<file path="config.mk">
export PLATFORM = ihp-sg13g2
export DESIGN_NAME = multicycle_control
export DESIGN_NICKNAME = d
export VERILOG_FILES = /design/src/rtl/rv_ctrl_pkg.sv /design/src/rtl/alu_decoder.sv /design/src/rtl/multicycle_control.sv
export SDC_FILE = /design/constraint.sdc
export NUM_CORES = 1
export LEC_CHECK = 0
export ABC_AREA = 1
export BUFFER_PORTS_ARGS = -buffer_cell sg13g2_buf_2
export CAP_MARGIN = 20
export CELL_PAD_IN_SITES_DETAIL_PLACEMENT = 1
export CELL_PAD_IN_SITES_GLOBAL_PLACEMENT = 1
export CORE_AREA = 18 18 81 84
export CTS_BUF_LIST = sg13g2_buf_8
export DETAILED_ROUTE_END_ITERATION = 10
export DIE_AREA = 0 0 99 102
export MAX_ROUTING_LAYER = Metal4
export PLACE_DENSITY = 0.76
export SLEW_MARGIN = 20
export SYNTH_ARGS = -nofsm -noshare
export SYNTH_HDL_FRONTEND = slang
export SYNTH_HIERARCHICAL = 1
export SYNTH_SLANG_ARGS = --single-unit
export TNS_END_PERCENT = 100
</file>
<file path="constraint.sdc">
create_clock -name clk -period 1.3 [get_ports clk]
set_input_delay 0.13 -clock clk [delete_from_list [all_inputs] [get_ports clk]]
set_output_delay 0.13 -clock clk [all_outputs]
set_load 0.01 [all_outputs]
</file>
<file path="src/rtl/rv_ctrl_pkg.sv">
// rtl/rv_ctrl_pkg.sv - opcode, state and mux-select constants for the multicycle RV32I control unit
package rv_ctrl_pkg;

  localparam logic [6:0] OP_LW  = 7'b0000011;
  localparam logic [6:0] OP_SW  = 7'b0100011;
  localparam logic [6:0] OP_R   = 7'b0110011;
  localparam logic [6:0] OP_I   = 7'b0010011;
  localparam logic [6:0] OP_BEQ = 7'b1100011;
  localparam logic [6:0] OP_JAL = 7'b1101111;

  typedef enum logic [3:0] {
    S_FETCH    = 4'd0,
    S_DECODE   = 4'd1,
    S_MEMADR   = 4'd2,
    S_MEMREAD  = 4'd3,
    S_MEMWB    = 4'd4,
    S_MEMWRITE = 4'd5,
    S_EXECUTER = 4'd6,
    S_EXECUTEI = 4'd7,
    S_ALUWB    = 4'd8,
    S_BEQ      = 4'd9,
    S_JAL      = 4'd10,
    S_TRAP     = 4'd11
  } state_t;

  localparam logic [1:0] ALUOP_ADD   = 2'b00;
  localparam logic [1:0] ALUOP_SUB   = 2'b01;
  localparam logic [1:0] ALUOP_FUNCT = 2'b10;

  localparam logic [2:0] ALUCTL_ADD = 3'b000;
  localparam logic [2:0] ALUCTL_SUB = 3'b001;
  localparam logic [2:0] ALUCTL_AND = 3'b111;
  localparam logic [2:0] ALUCTL_OR  = 3'b011;
  localparam logic [2:0] ALUCTL_SLT = 3'b101;

  localparam logic [1:0] RES_ALUOUT    = 2'b00;
  localparam logic [1:0] RES_DATA      = 2'b01;
  localparam logic [1:0] RES_ALURESULT = 2'b10;

  localparam logic [1:0] SRCA_PC    = 2'b00;
  localparam logic [1:0] SRCA_OLDPC = 2'b01;
  localparam logic [1:0] SRCA_RS1   = 2'b10;

  localparam logic [1:0] SRCB_RS2  = 2'b00;
  localparam logic [1:0] SRCB_IMM  = 2'b01;
  localparam logic [1:0] SRCB_FOUR = 2'b10;

  localparam logic [1:0] IMM_I = 2'b00;
  localparam logic [1:0] IMM_S = 2'b01;
  localparam logic [1:0] IMM_B = 2'b10;
  localparam logic [1:0] IMM_J = 2'b11;

endpackage

</file>
<file path="src/rtl/alu_decoder.sv">
// rtl/alu_decoder.sv - maps ALUOp/funct3/funct7b5 to the 3-bit ALUControl code
module alu_decoder
  import rv_ctrl_pkg::*;
(
  input  logic [1:0] i_alu_op,
  input  logic [2:0] i_funct3,
  input  logic       i_op5,
  input  logic       i_funct7b5,
  output logic [2:0] o_alu_control
);

  always_comb begin
    o_alu_control = ALUCTL_ADD;
    case (i_alu_op)
      ALUOP_SUB: o_alu_control = ALUCTL_SUB;
      ALUOP_FUNCT: begin
        case (i_funct3)
          // Only R-type with funct7b5 set is sub; addi never subtracts.
          3'b000:  o_alu_control = ({i_op5, i_funct7b5} == 2'b11) ? ALUCTL_SUB : ALUCTL_ADD;
          3'b010:  o_alu_control = ALUCTL_SLT;
          3'b110:  o_alu_control = ALUCTL_OR;
          3'b111:  o_alu_control = ALUCTL_AND;
          default: o_alu_control = ALUCTL_ADD;
        endcase
      end
      default: o_alu_control = ALUCTL_ADD;
    endcase
  end

endmodule

</file>
<file path="src/rtl/multicycle_control.sv">
// rtl/multicycle_control.sv - multicycle RV32I Moore control FSM; ILLEGAL_TRAP_EN adds a sticky illegal-opcode trap
module multicycle_control
  import rv_ctrl_pkg::*;
(
  input  logic       clk,
  input  logic       reset,
  input  logic [6:0] op,
  input  logic [2:0] funct3,
  input  logic       funct7b5,
  input  logic       Zero,
  output logic       PCWrite,
  output logic       AdrSrc,
  output logic       MemWrite,
  output logic       IRWrite,
  output logic [1:0] ResultSrc,
  output logic [1:0] ALUSrcA,
  output logic [1:0] ALUSrcB,
  output logic [1:0] ImmSrc,
  output logic [2:0] ALUControl,
  output logic       RegWrite,
  output logic       Illegal
);

  state_t     r_state;
  state_t     w_next;
  logic       w_known_op;
  logic       w_pc_update, w_branch, w_adr_src, w_mem_write, w_ir_write, w_reg_write;
  logic [1:0] w_result_src, w_src_a, w_src_b, w_alu_op;

  assign w_known_op = (op == OP_LW) || (op == OP_SW) || (op == OP_R) ||
                      (op == OP_I) || (op == OP_BEQ) || (op == OP_JAL);

  always_ff @(posedge clk) begin
    if (reset) r_state <= S_FETCH;
    else       r_state <= w_next;
  end

  always_comb begin
    w_next = S_FETCH;
    case (r_state)
      S_FETCH: w_next = S_DECODE;
      S_DECODE: begin
        if (!w_known_op) begin
`ifdef ILLEGAL_TRAP_EN
          w_next = S_TRAP;
`else
          w_next = S_FETCH;
`endif
        end else begin
          case (op)
            OP_LW, OP_SW: w_next = S_MEMADR;
            OP_R:         w_next = S_EXECUTER;
            OP_I:         w_next = S_EXECUTEI;
            OP_BEQ:       w_next = S_BEQ;
            OP_JAL:       w_next = S_JAL;
            default:      w_next = S_FETCH;
          endcase
        end
      end
      S_MEMADR:   w_next = (op == OP_SW) ? S_MEMWRITE : S_MEMREAD;
      S_MEMREAD:  w_next = S_MEMWB;
      S_EXECUTER: w_next = S_ALUWB;
      S_EXECUTEI: w_next = S_ALUWB;
      S_JAL:      w_next = S_ALUWB;
`ifdef ILLEGAL_TRAP_EN
      S_TRAP:     w_next = S_TRAP;
`endif
      default:    w_next = S_FETCH;
    endcase
  end

  always_comb begin
    w_pc_update  = 1'b0;
    w_branch     = 1'b0;
    w_adr_src    = 1'b0;
    w_mem_write  = 1'b0;
    w_ir_write   = 1'b0;
    w_reg_write  = 1'b0;
    w_result_src = RES_ALUOUT;
    w_src_a      = SRCA_PC;
    w_src_b      = SRCB_RS2;
    w_alu_op     = ALUOP_ADD;
    case (r_state)
      S_FETCH: begin
        w_ir_write   = 1'b1;
        w_pc_update  = 1'b1;
        w_src_b      = SRCB_FOUR;
        w_result_src = RES_ALURESULT;
      end
      S_DECODE: begin
        w_src_a = SRCA_OLDPC;
        w_src_b = SRCB_IMM;
      end
      S_MEMADR: begin
        w_src_a = SRCA_RS1;
        w_src_b = SRCB_IMM;
      end
      S_MEMREAD:  w_adr_src = 1'b1;
      S_MEMWB: begin
        w_result_src = RES_DATA;
        w_reg_write  = 1'b1;
      end
      S_MEMWRITE: begin
        w_adr_src   = 1'b1;
        w_mem_write = 1'b1;
      end
      S_EXECUTER: begin
        w_src_a  = SRCA_RS1;
        w_alu_op = ALUOP_FUNCT;
      end
      S_EXECUTEI: begin
        w_src_a  = SRCA_RS1;
        w_src_b  = SRCB_IMM;
        w_alu_op = ALUOP_FUNCT;
      end
      S_ALUWB:    w_reg_write = 1'b1;
      S_BEQ: begin
        w_src_a  = SRCA_RS1;
        w_alu_op = ALUOP_SUB;
        w_branch = 1'b1;
      end
      S_JAL: begin
        w_src_a     = SRCA_OLDPC;
        w_src_b     = SRCB_FOUR;
        w_pc_update = 1'b1;
      end
      default: ;
    endcase
  end

  always_comb begin
    case (op)
      OP_SW:   ImmSrc = IMM_S;
      OP_BEQ:  ImmSrc = IMM_B;
      OP_JAL:  ImmSrc = IMM_J;
      default: ImmSrc = IMM_I;
    endcase
  end

  // Write enables are gated by reset so an aborted instruction leaves no side effects.
  assign PCWrite   = ~reset & (w_pc_update | (w_branch & Zero));
  assign IRWrite   = ~reset & w_ir_write;
  assign MemWrite  = ~reset & w_mem_write;
  assign RegWrite  = ~reset & w_reg_write;
  assign AdrSrc    = w_adr_src;
  assign ResultSrc = w_result_src;
  assign ALUSrcA   = w_src_a;
  assign ALUSrcB   = w_src_b;

  alu_decoder u_alu_decoder (
    .i_alu_op      (w_alu_op),
    .i_funct3      (funct3),
    .i_op5         (op[5]),
    .i_funct7b5    (funct7b5),
    .o_alu_control (ALUControl)
  );

`ifdef ILLEGAL_TRAP_EN
  logic r_illegal;
  always_ff @(posedge clk) begin
    if (reset)                                   r_illegal <= 1'b0;
    else if (r_state == S_DECODE && !w_known_op) r_illegal <= 1'b1;
  end
  assign Illegal = r_illegal;
`else
  assign Illegal = 1'b0;
`endif

endmodule

</file>
==> results_dict.tcl, run 1 <==
set metrics [dict create \
    outcome "complete, no violations" \
    tap_cells 0 \
    period_share_pct 90.89 \
    grt-busiest-layer "Metal2" \
    seq_area_frac_synth_pct 19.64 \
    seq_area_um2 196.0 \
    drc 0 \
    worst_pin_slew_ns 0.2547 \
    yosysWarnings 4 \
    drv_fanout 0 \
    vias 616 \
    multi_input_area_um2 667.7 \
    clk_latency_ns 0.12 \
    wire_per_inst_um 20.92 \
    grt_use_metal2_pct 11.28 \
    worstSetupPathType "register to primary output" \
    setup_tns_ns 0 \
    report.final.setup_viol 0 \
    drt-metal2-wl_mm 1.610 \
    largest_register_ffs 4 \
    cts.hold.buffers_added 0 \
    wl_metal3_mm 1.088 \
    dieArea_um2 10100 \
    fin_area_um2 1346 \
    final_common_cell "buf_2" \
    die_x_um 99 \
    r2r-start "r_state[1]" \
    grt_util_metal3_pct 5.463 \
    required_ns 1.17 \
    placed_cell_area_um2 1276 \
    cp-startpoint "r_state[1]" \
    rsz0062_at_grt "false" \
    peakVddDrop_mv 1.729 \
    die_y_um 102 \
    synth_cell_types 22 \
    layout_common_cells "buf_2 (29), nand2_1 (19), nor2_1 (9)" \
    cap_violations 0 \
    grt_pass1_wl_mm 4.449 \
    cp_data_arrival_time_ns 1.05 \
    drtPass1Iterations 3 \
    start_util_pct 24.89 \
    regMostFlops "r_state" \
    h-tree-depth 1 \
    netlist_area_um2 997.9 \
    syn_inst 95 \
    slew_headroom_pct 89.84 \
    tritoncts "built" \
    power.leakage_nw 156.7 \
    nNetsFinal 145 \
    post-route-min-period_ns 1.182 \
    dp.final_hpwl_mm 2.447 \
    finalMaxSlewViolations 0 \
    postRouteAntennaNets 0 \
    overflow 0 \
    fin_skew_ns 0.0004781 \
    n_fill_cell 339 \
    antenna_found_initial 0 \
    track_usage_pct 5.572 \
    largestRegisters "r_state (4)" \
    cts_resized 0 \
    p_per_area_nw_per_um2 341.4 \
    areaGrowthSynthToFinish_pct 34.91 \
    drive_gt1_share_pct 46.51 \
    wl_metal4_um 0 \
    setup.worst_path.end_class "primary output" \
    n_antenna_cell 0 \
    core_um2 4010 \
    vias_per_cell 4.775 \
    port_buffers 29 \
    grtUsagemetal4_pct 0 \
    ios 31 \
    clock.fmax_ghz 0.8463 \
    timing.final.hold_violations 0 \
    synth-seq-cells 4 \
    drtIter0Drc 21 \
    startpoint_type "register" \
    rows 17 \
    numCtsBuffers 3 \
    cts_root_buffer "buf_8" \
    gp_congestion 0.6231 \
    grt_start_max_net_pins 7 \
    min_from "op[4]" \
    syn_area_per_cell_um2 10.50 \
    clockBufferDepth 2 \
    hold_path_class "primary input to register" \
    grt_pass1_vias 703 \
    clkSinkCount 4 \
    clk_pin_slew_ns 0.02 \
    cts_setup_buffers 0 \
    wl_mm 2.699 \
    crit_fanout 4 \
]
==> worst max-delay path, stage by stage (launching register included) <==
cell and delay, ns:
dfrbpq_1 0.20, inv_2 0.05, nand2_1 0.11, nor2_1 0.24, inv_4 0.05, nand3_1 0.06, nor2b_2 0.04, nor2b_2 0.05
nand2_2 0.04, buf_2 0.08
==> metal layers <==
| layer | up-vias | share of wire (%) |
|---|---|---|
| Metal1 | 353 | - |
| Metal2 | 263 | 60 |
| Metal3 | 0 | 40 |
| Metal4 | 0 | 0 |
| Metal5 | - | 0 |
==> report_power, final <==
group	internal, mW	switching [mW]	total (mW)
registers	0.170	0.00189	0.172
clock network	0.169	0.0441	0.213
logic	0.0344	0.0405	0.0749
total	0.373	0.0865	0.460
==> path summary, 6_finish.rpt <==
kind                                 endpoint  slack (ns)  depth (start not counted)
worst min register to register     r_state[0]        0.39                          3
worst min-delay path               r_state[0]        0.22                          3
worst max-delay path            ALUControl[0]        0.12                          9
worst max register to register     r_state[2]        0.48                          6
==> cell families (layout without fill, tap and decap cells) <==
| group | Yosys count | in the layout | synth area share (%) |
|---|---|---|---|
| flops | 4 | 4 | 19.64 |
| xor+xnor | 1 | 1 | 1.455 |
| other cells | 2 | 5 | 1.455 |
| simple gates | 64 | 64 | 59.09 |
| compound gates | 7 | 7 | 6.364 |
| buf+inv | 17 | 48 | 12.00 |
==> metrics by stage <==
step           utilization [%]  power (mW)  cells  worst slack (ns)  hold slack (ns)
2_1_floorplan                -      0.2121     98            0.4337           0.2410
3_3_place_gp             31.81      0.2453    126            0.2907           0.3419
3_5_place_dp             31.81      0.2482    126            0.2423           0.3459
4_1_cts                  33.57      0.4622    129            0.1122           0.2235
5_1_grt                  33.57      0.4841    129           0.01808           0.2342
6_report                 33.57      0.4597    129            0.1184           0.2231
==> cell usage after synthesis <==
cell type,instances,area share (%)
nand3b_1,1,1.3
nand2_2,8,8.7
inv_2,5,3.6
tiehi,1,0.73
tielo,1,0.73
nand3_1,7,6.4
inv_4,3,3.3
nor2_2,5,5.5
or2_2,1,1.1
nor2b_2,3,3.8
nor2_1,9,6.5
xor2_1,1,1.5
nand2_1,19,14
nor3_2,2,3.3
nand2b_1,5,4.5
nand2b_2,1,1.5
nor3_1,1,0.91
buf_1,1,0.73
nor2b_1,2,1.8
inv_1,8,4.4
dfrbpq_1,4,20
a21oi_1,7,6.4
==> final cells by class <==
class | count | share of cell area (%)
tie cells | 5 | 2.695
inverters | 16 | 8.356
multi-input cells | 72 | 49.60
repair buffers | 29 | 19.54
clock buffers | 3 | 5.256
flip-flops and latches | 4 | 14.56
(Power assumes the default switching activity.)
==> inputs of run 2 (changes only) <==
CAP_MARGIN = not set   (was 20)
PLACE_DENSITY = 0.77   (was 0.76)
SYNTH_HIERARCHICAL = not set   (was 1)
clock period = 1.07 ns   (was 1.3 ns; I/O delays follow)
==> results_dict.tcl, run 2 <==
set metrics [dict create \
    outcome "complete, no violations" \
    drc 0 \
    clock.fmax_ghz 1.026 \
    worst_path_largest_cell_delay_ns 0.18 \
    cts.hold.buffers_added 0 \
    stdcell_count 134 \
    grt_pass1_vias 720 \
    holdPathStages 3 \
    cp_cell_sequence "inv_2 -> nand3_1 -> inv_1 -> nand3_1 -> nand3b_1 -> buf_2" \
    overflow 0 \
    antenna_found_initial 0 \
    peakVddDrop_mv 2.268 \
    synth_commonest_cells "nand2_1 (17), inv_1 (16), nor2_1 (12)" \
    placed_cell_area_um2 1223 \
    fin_area_um2 1325 \
    nNetsFinal 150 \
    crit_fanout 3 \
    reg2reg_depth 6 \
    numCtsBuffers 3 \
    layout_common_cells "buf_2 (29), nand2_1 (17), inv_1 (16)" \
    p_per_area_nw_per_um2 423.7 \
    dp.final_hpwl_mm 2.362 \
    grt_pass1_wl_mm 4.334 \
    pre_cts_ws_ns 0.1374 \
    slew_headroom_pct 92.62 \
    dieArea_um2 10100 \
    setup_ws_ns 0.09533 \
    tritoncts "built" \
    worst_pin_slew_ns 0.1851 \
    worstSetupPathType "register to primary output" \
    min_from "reset" \
    ys.flop_type "dfrbpq_1" \
    largest_register_ffs 4 \
    finalMaxSlewViolations 0 \
    wire_per_inst_um 20.17 \
    die_x_um 99 \
    drv_fanout 0 \
    yosys.area_share.simple_pct 53.55 \
    n_antenna_cell 0 \
    r2r-start "r_state[2]" \
    power.leakage_nw 158.2 \
    synth_top_area_share_pct 20.73 \
    setup_tns_ns 0 \
    vias_per_cell 5.075 \
    setup.worst_path.end_class "primary output" \
    hold_path_class "primary input to register" \
    timing.final.hold_violations 0 \
    synth_xor_area_share_pct 0 \
    synth_cell_types 21 \
    tap_cells 0 \
    grt_start_max_net_pins 7 \
    syn_inst 96 \
    netlist_area_um2 945.3 \
    cap_violations 0 \
    r2r_slack_ns 0.15 \
    synth_area_leaders "dfrbpq_1 (21%), nand2_1 (13%), nand3_1 (9.6%), inv_1 (9.2%), nor2_1 (9.2%)" \
    drtPass1Iterations 3 \
    report.final.setup_viol 0 \
    drtIter0Drc 53 \
    yosysWarnings 1 \
    yosysMostFrequentCell "nand2_1" \
    syn_area_per_cell_um2 9.847 \
    cts_root_buffer "buf_8" \
    regMostFlops "r_state" \
    synth-seq-cells 4 \
    synth.mux.area_fraction_pct 0 \
    startpoint_type "register" \
    required_ns 0.96 \
    clkSinkCount 4 \
    clk_pin_slew_ns 0.02 \
    gp_congestion 0.6058 \
    wl_mm 2.703 \
    final_common_cell "buf_2" \
    core_um2 4010 \
    rows 17 \
    cp_data_arrival_time_ns 0.87 \
    start_util_pct 23.57 \
    largestRegisters "r_state (4)" \
    drive_gt1_share_pct 36.57 \
    vias 680 \
    yosysTopAreaCell "dfrbpq_1" \
    die_y_um 102 \
    hold_end "r_state[2]" \
    areaGrowthSynthToFinish_pct 40.12 \
    cp_common_cell "nand3_1" \
    synth_compound_area_share_pct 11.13 \
    track_usage_pct 5.299 \
    post-route-min-period_ns 0.9747 \
    synth_comb_area_leader "simple AND/OR/NAND/NOR gates" \
    dpl.cell_count 127 \
    r2r_end "r_state[2]" \
    postRouteAntennaNets 0 \
    port_buffers 29 \
    total_power_uw 561.2 \
    critPathSlowestCell "dfrbpq_1" \
    clk_latency_ns 0.12 \
    rsz0062_at_grt "false" \
    period_share_pct 91.09 \
    h-tree-depth 1 \
    clockBufferDepth 2 \
    fin_skew_ns 0.0007788 \
    seq_area_frac_synth_pct 20.73 \
    ios 31 \
]
run 2: cell types whose count changed after synthesis, moves of 2 or more:
cell	before	now
nand2_1	19	17
o21ai_1	0	3
nand2b_1	5	1
nor3_1	1	4
inv_4	3	0
nor2_2	5	3
nand3_1	7	10
inv_1	8	16
nor2_1	9	12
nand2_2	8	5
run 2: report_power, final:
group,switching [mW],internal [mW]
sequential,0.00390,0.207
combinational,0.0506,0.0392
clock,0.0557,0.205
total,0.110,0.451
run 2: layout make-up:
cell class,count,area [um^2]
Clock buffer,3,70.76
Fill cell,339,2685
Inverter,20,116.1
Multi-Input combinational cell,69,611.5
Sequential cell,4,197.8
Tie cell,5,36.29
Timing Repair Buffer,33,292.1
run 2: layer usage:
layer / routed length, um / track usage (%) / up-vias / part of all wire, %
Metal3: 1004 / 5.017 / 6 / 37
Metal5: 0 / - / - / 0
Metal4: 15 / 0 / 0 / 0.55
Metal1: - / - / 370 / -
Metal2: 1684 / 10.95 / 304 / 62
run 2: what timing repair did:
item | in CTS | in global routing
setup endpoints to repair | 0 | 4
gates resized for setup | 0 | 1
setup buffers | 0 | 4
run 2: worst max-delay path by stage:
stage / startpoint / to / slack, ns / cells after the start
after global placement: r_state[2] / PCWrite / 0.19 / 6
after detailed placement: r_state[1] / ALUControl[0] / 0.14 / 5
after floorplan: r_state[2] / PCWrite / 0.26 / 5
final: r_state[3] / ALUControl[0] / 0.1 / 6
after global routing: r_state[0] / PCWrite / 0.002 / 6
after CTS: r_state[1] / ALUControl[0] / 0.01 / 5
run 2: kinds of logic after synthesis:
kind of cell / count (synthesis)
and+or+nand+nor: 58
buffers and inverters: 21
AOI/OAI and AO/OA: 11
DFF: 4
other: 2
run 2: critical path: cells and delay by family (launching register included):
family	cells	cell delay (ns)
flip-flops	1	0.18
AND/OR/NAND/NOR	3	0.33
buffers and inverters	3	0.23
run 2: per-stage QoR:
stage / util [%] / hold slack, ns
6_report: 33.03 / 0.2174
3_5_place_dp: 30.50 / 0.3413
3_3_place_gp: 30.50 / 0.3382
4_1_cts: 32.26 / 0.2208
2_1_floorplan: - / 0.2369
5_1_grt: 33.03 / 0.2293
==> inputs of run 3 (changes only) <==
CTS_BUF_LIST = sg13g2_buf_4   (was sg13g2_buf_8)
PLACE_DENSITY = 0.74   (was 0.77)
clock period = 1.2 ns   (was 1.07 ns; I/O delays follow)
==> results_dict.tcl, run 3 (synthesis results as in run 2) <==
set metrics [dict create \
    rsz0062_at_grt "false" \
    drc 0 \
    cts.hold.buffers_added 0 \
    drt-metal2-wl_mm 1.638 \
    clkSinkCount 4 \
    drive_gt1_share_pct 35.56 \
    finalMaxSlewViolations 0 \
    grt_use_metal2_pct 10.44 \
    nNetsFinal 151 \
    postRouteAntennaNets 0 \
    wl_metal4_um 12 \
    fin_skew_ns 0.002230 \
    grtUsagemetal4_pct 0 \
    grt_pass1_vias 691 \
    report.final.setup_viol 0 \
    largestRegisters "r_state (4)" \
    cts_resized 0 \
    grt-busiest-layer "Metal2" \
    port_buffers 29 \
    post-route-min-period_ns 1.063 \
    hold_path_class "primary input to register" \
    pwr-share-comb_pct 19.9 \
    peakVddDrop_mv 2.805 \
    grt_pass1_wl_mm 4.262 \
    ios 31 \
    wire_per_inst_um 19.93 \
    drtPass1Iterations 4 \
    start_util_pct 23.57 \
    n_antenna_cell 0 \
    vias_per_cell 4.911 \
    n_fill_cell 343 \
    outcome "complete, no violations" \
    power.leakage_nw 158.8 \
    total_power_uw 396.2 \
    share_seq_of_total_power_pct 47.3 \
    p_sw_uw 87.49 \
    layout_common_cells "buf_2 (29), nand2_1 (17), inv_1 (16)" \
    track_usage_pct 5.198 \
    dieArea_um2 10100 \
    cap_violations 0 \
    overflow 0 \
    largest_register_ffs 4 \
    tritoncts "built" \
    cellInternalPower_uw 308.6 \
    crit_fanout 6 \
    vias 663 \
    gp_congestion 0.6053 \
    clk_latency_ns 0.16 \
    p_per_area_nw_per_um2 304.1 \
    pwr-share-clk_pct 32.9 \
    grt_start_max_net_pins 7 \
    dp.final_hpwl_mm 2.364 \
    regMostFlops "r_state" \
    timing.final.hold_violations 0 \
    h-tree-depth 1 \
    wl_metal3_mm 1.039 \
    slew_headroom_pct 92.04 \
    antenna_found_initial 0 \
    cts_root_buffer "buf_4" \
    setup.worst_path.end_class "primary output" \
    grt_util_metal3_pct 5.165 \
    drtIter0Drc 20 \
    die_y_um 102 \
    tap_cells 0 \
    cp_data_arrival_time_ns 0.94 \
    required_ns 1.08 \
    wl_mm 2.690 \
    areaGrowthSynthToFinish_pct 37.81 \
    numCtsBuffers 3 \
    worst_pin_slew_ns 0.1996 \
    startpoint_type "register" \
    utilization_pct 32.49 \
    fin_area_um2 1303 \
    core_um2 4010 \
    die_x_um 99 \
    swShare_pct 22.08 \
    clockBufferDepth 2 \
    worstSetupPathType "register to primary output" \
    clock.fmax_ghz 0.9406 \
    clk_pin_slew_ns 0.03 \
    drv_fanout 0 \
    placed_cell_area_um2 1223 \
    setup_tns_ns 0 \
    rows 17 \
    period_share_pct 88.59 \
    final_common_cell "buf_2" \
]
==> run 3: cell types whose count changed in the layout (fill, tap and decap cells not counted), sizes merged <==
| cell | delta |
|---|---|
| buf | +1 |
==> run 3: area by class of cell <==
type                       count  area (um^2)  area share [%]
multi-input combinational     69        611.5           46.94
sequential                     4        196.0           15.04
timing repair buffer          34        299.4           22.98
clock buffer                   3        43.55           3.343
inverter                      20        116.1           8.914
tie                            5        36.29           2.786
==> run 3: path summary, 6_finish.rpt <==
check,start,to,slack (ns),cells after the start
max,r_state[1],ALUControl[0],0.14,5
min,reset,r_state[2],0.19,3
max reg2reg,r_state[2],r_state[2],0.27,8
min reg2reg,r_state[3],r_state[0],0.40,3
==> run 3: power by group through the flow <==
stage,clock (mW),sequential [mW],combinational [mW]
3_5_place_dp,0,0.188,0.0795
3_3_place_gp,0,0.188,0.0770
2_1_floorplan,0,0.188,0.0409
4_1_cts,0.130,0.187,0.0800
6_report,0.130,0.187,0.0787
5_1_grt,0.136,0.188,0.0895
==> run 3: routing by layer <==
| layer | part of all wire, % | vias up |
|---|---|---|
| Metal1 | - | 372 |
| Metal5 | 0 | - |
| Metal2 | 61 | 287 |
| Metal3 | 39 | 4 |
| Metal4 | 0.45 | 0 |
==> run 3: through the flow <==
step                instances  hold slack (ns)  setup WS, ns
floorplan                  99           0.2499        0.3791
global route              135           0.2045       0.02284
finish                    135           0.1914        0.1369
CTS                       130           0.1925       0.08263
detailed placement        127           0.3513        0.2577
global placement          127           0.3494        0.3024
==> run 3: timing repair <==
action                                  4_1_cts  5_1_grt
setup buffers                                 0        5
endpoints found under the setup margin        0        2
endpoints found under the hold margin         0        0
==> run 3: worst max-delay path: stages, from the launching register on <==
cell and delay, ns:
dfrbpq_1 0.24, nand3_1 0.17, inv_1 0.10, nand3_1 0.11, nand3b_1 0.07, buf_2 0.09
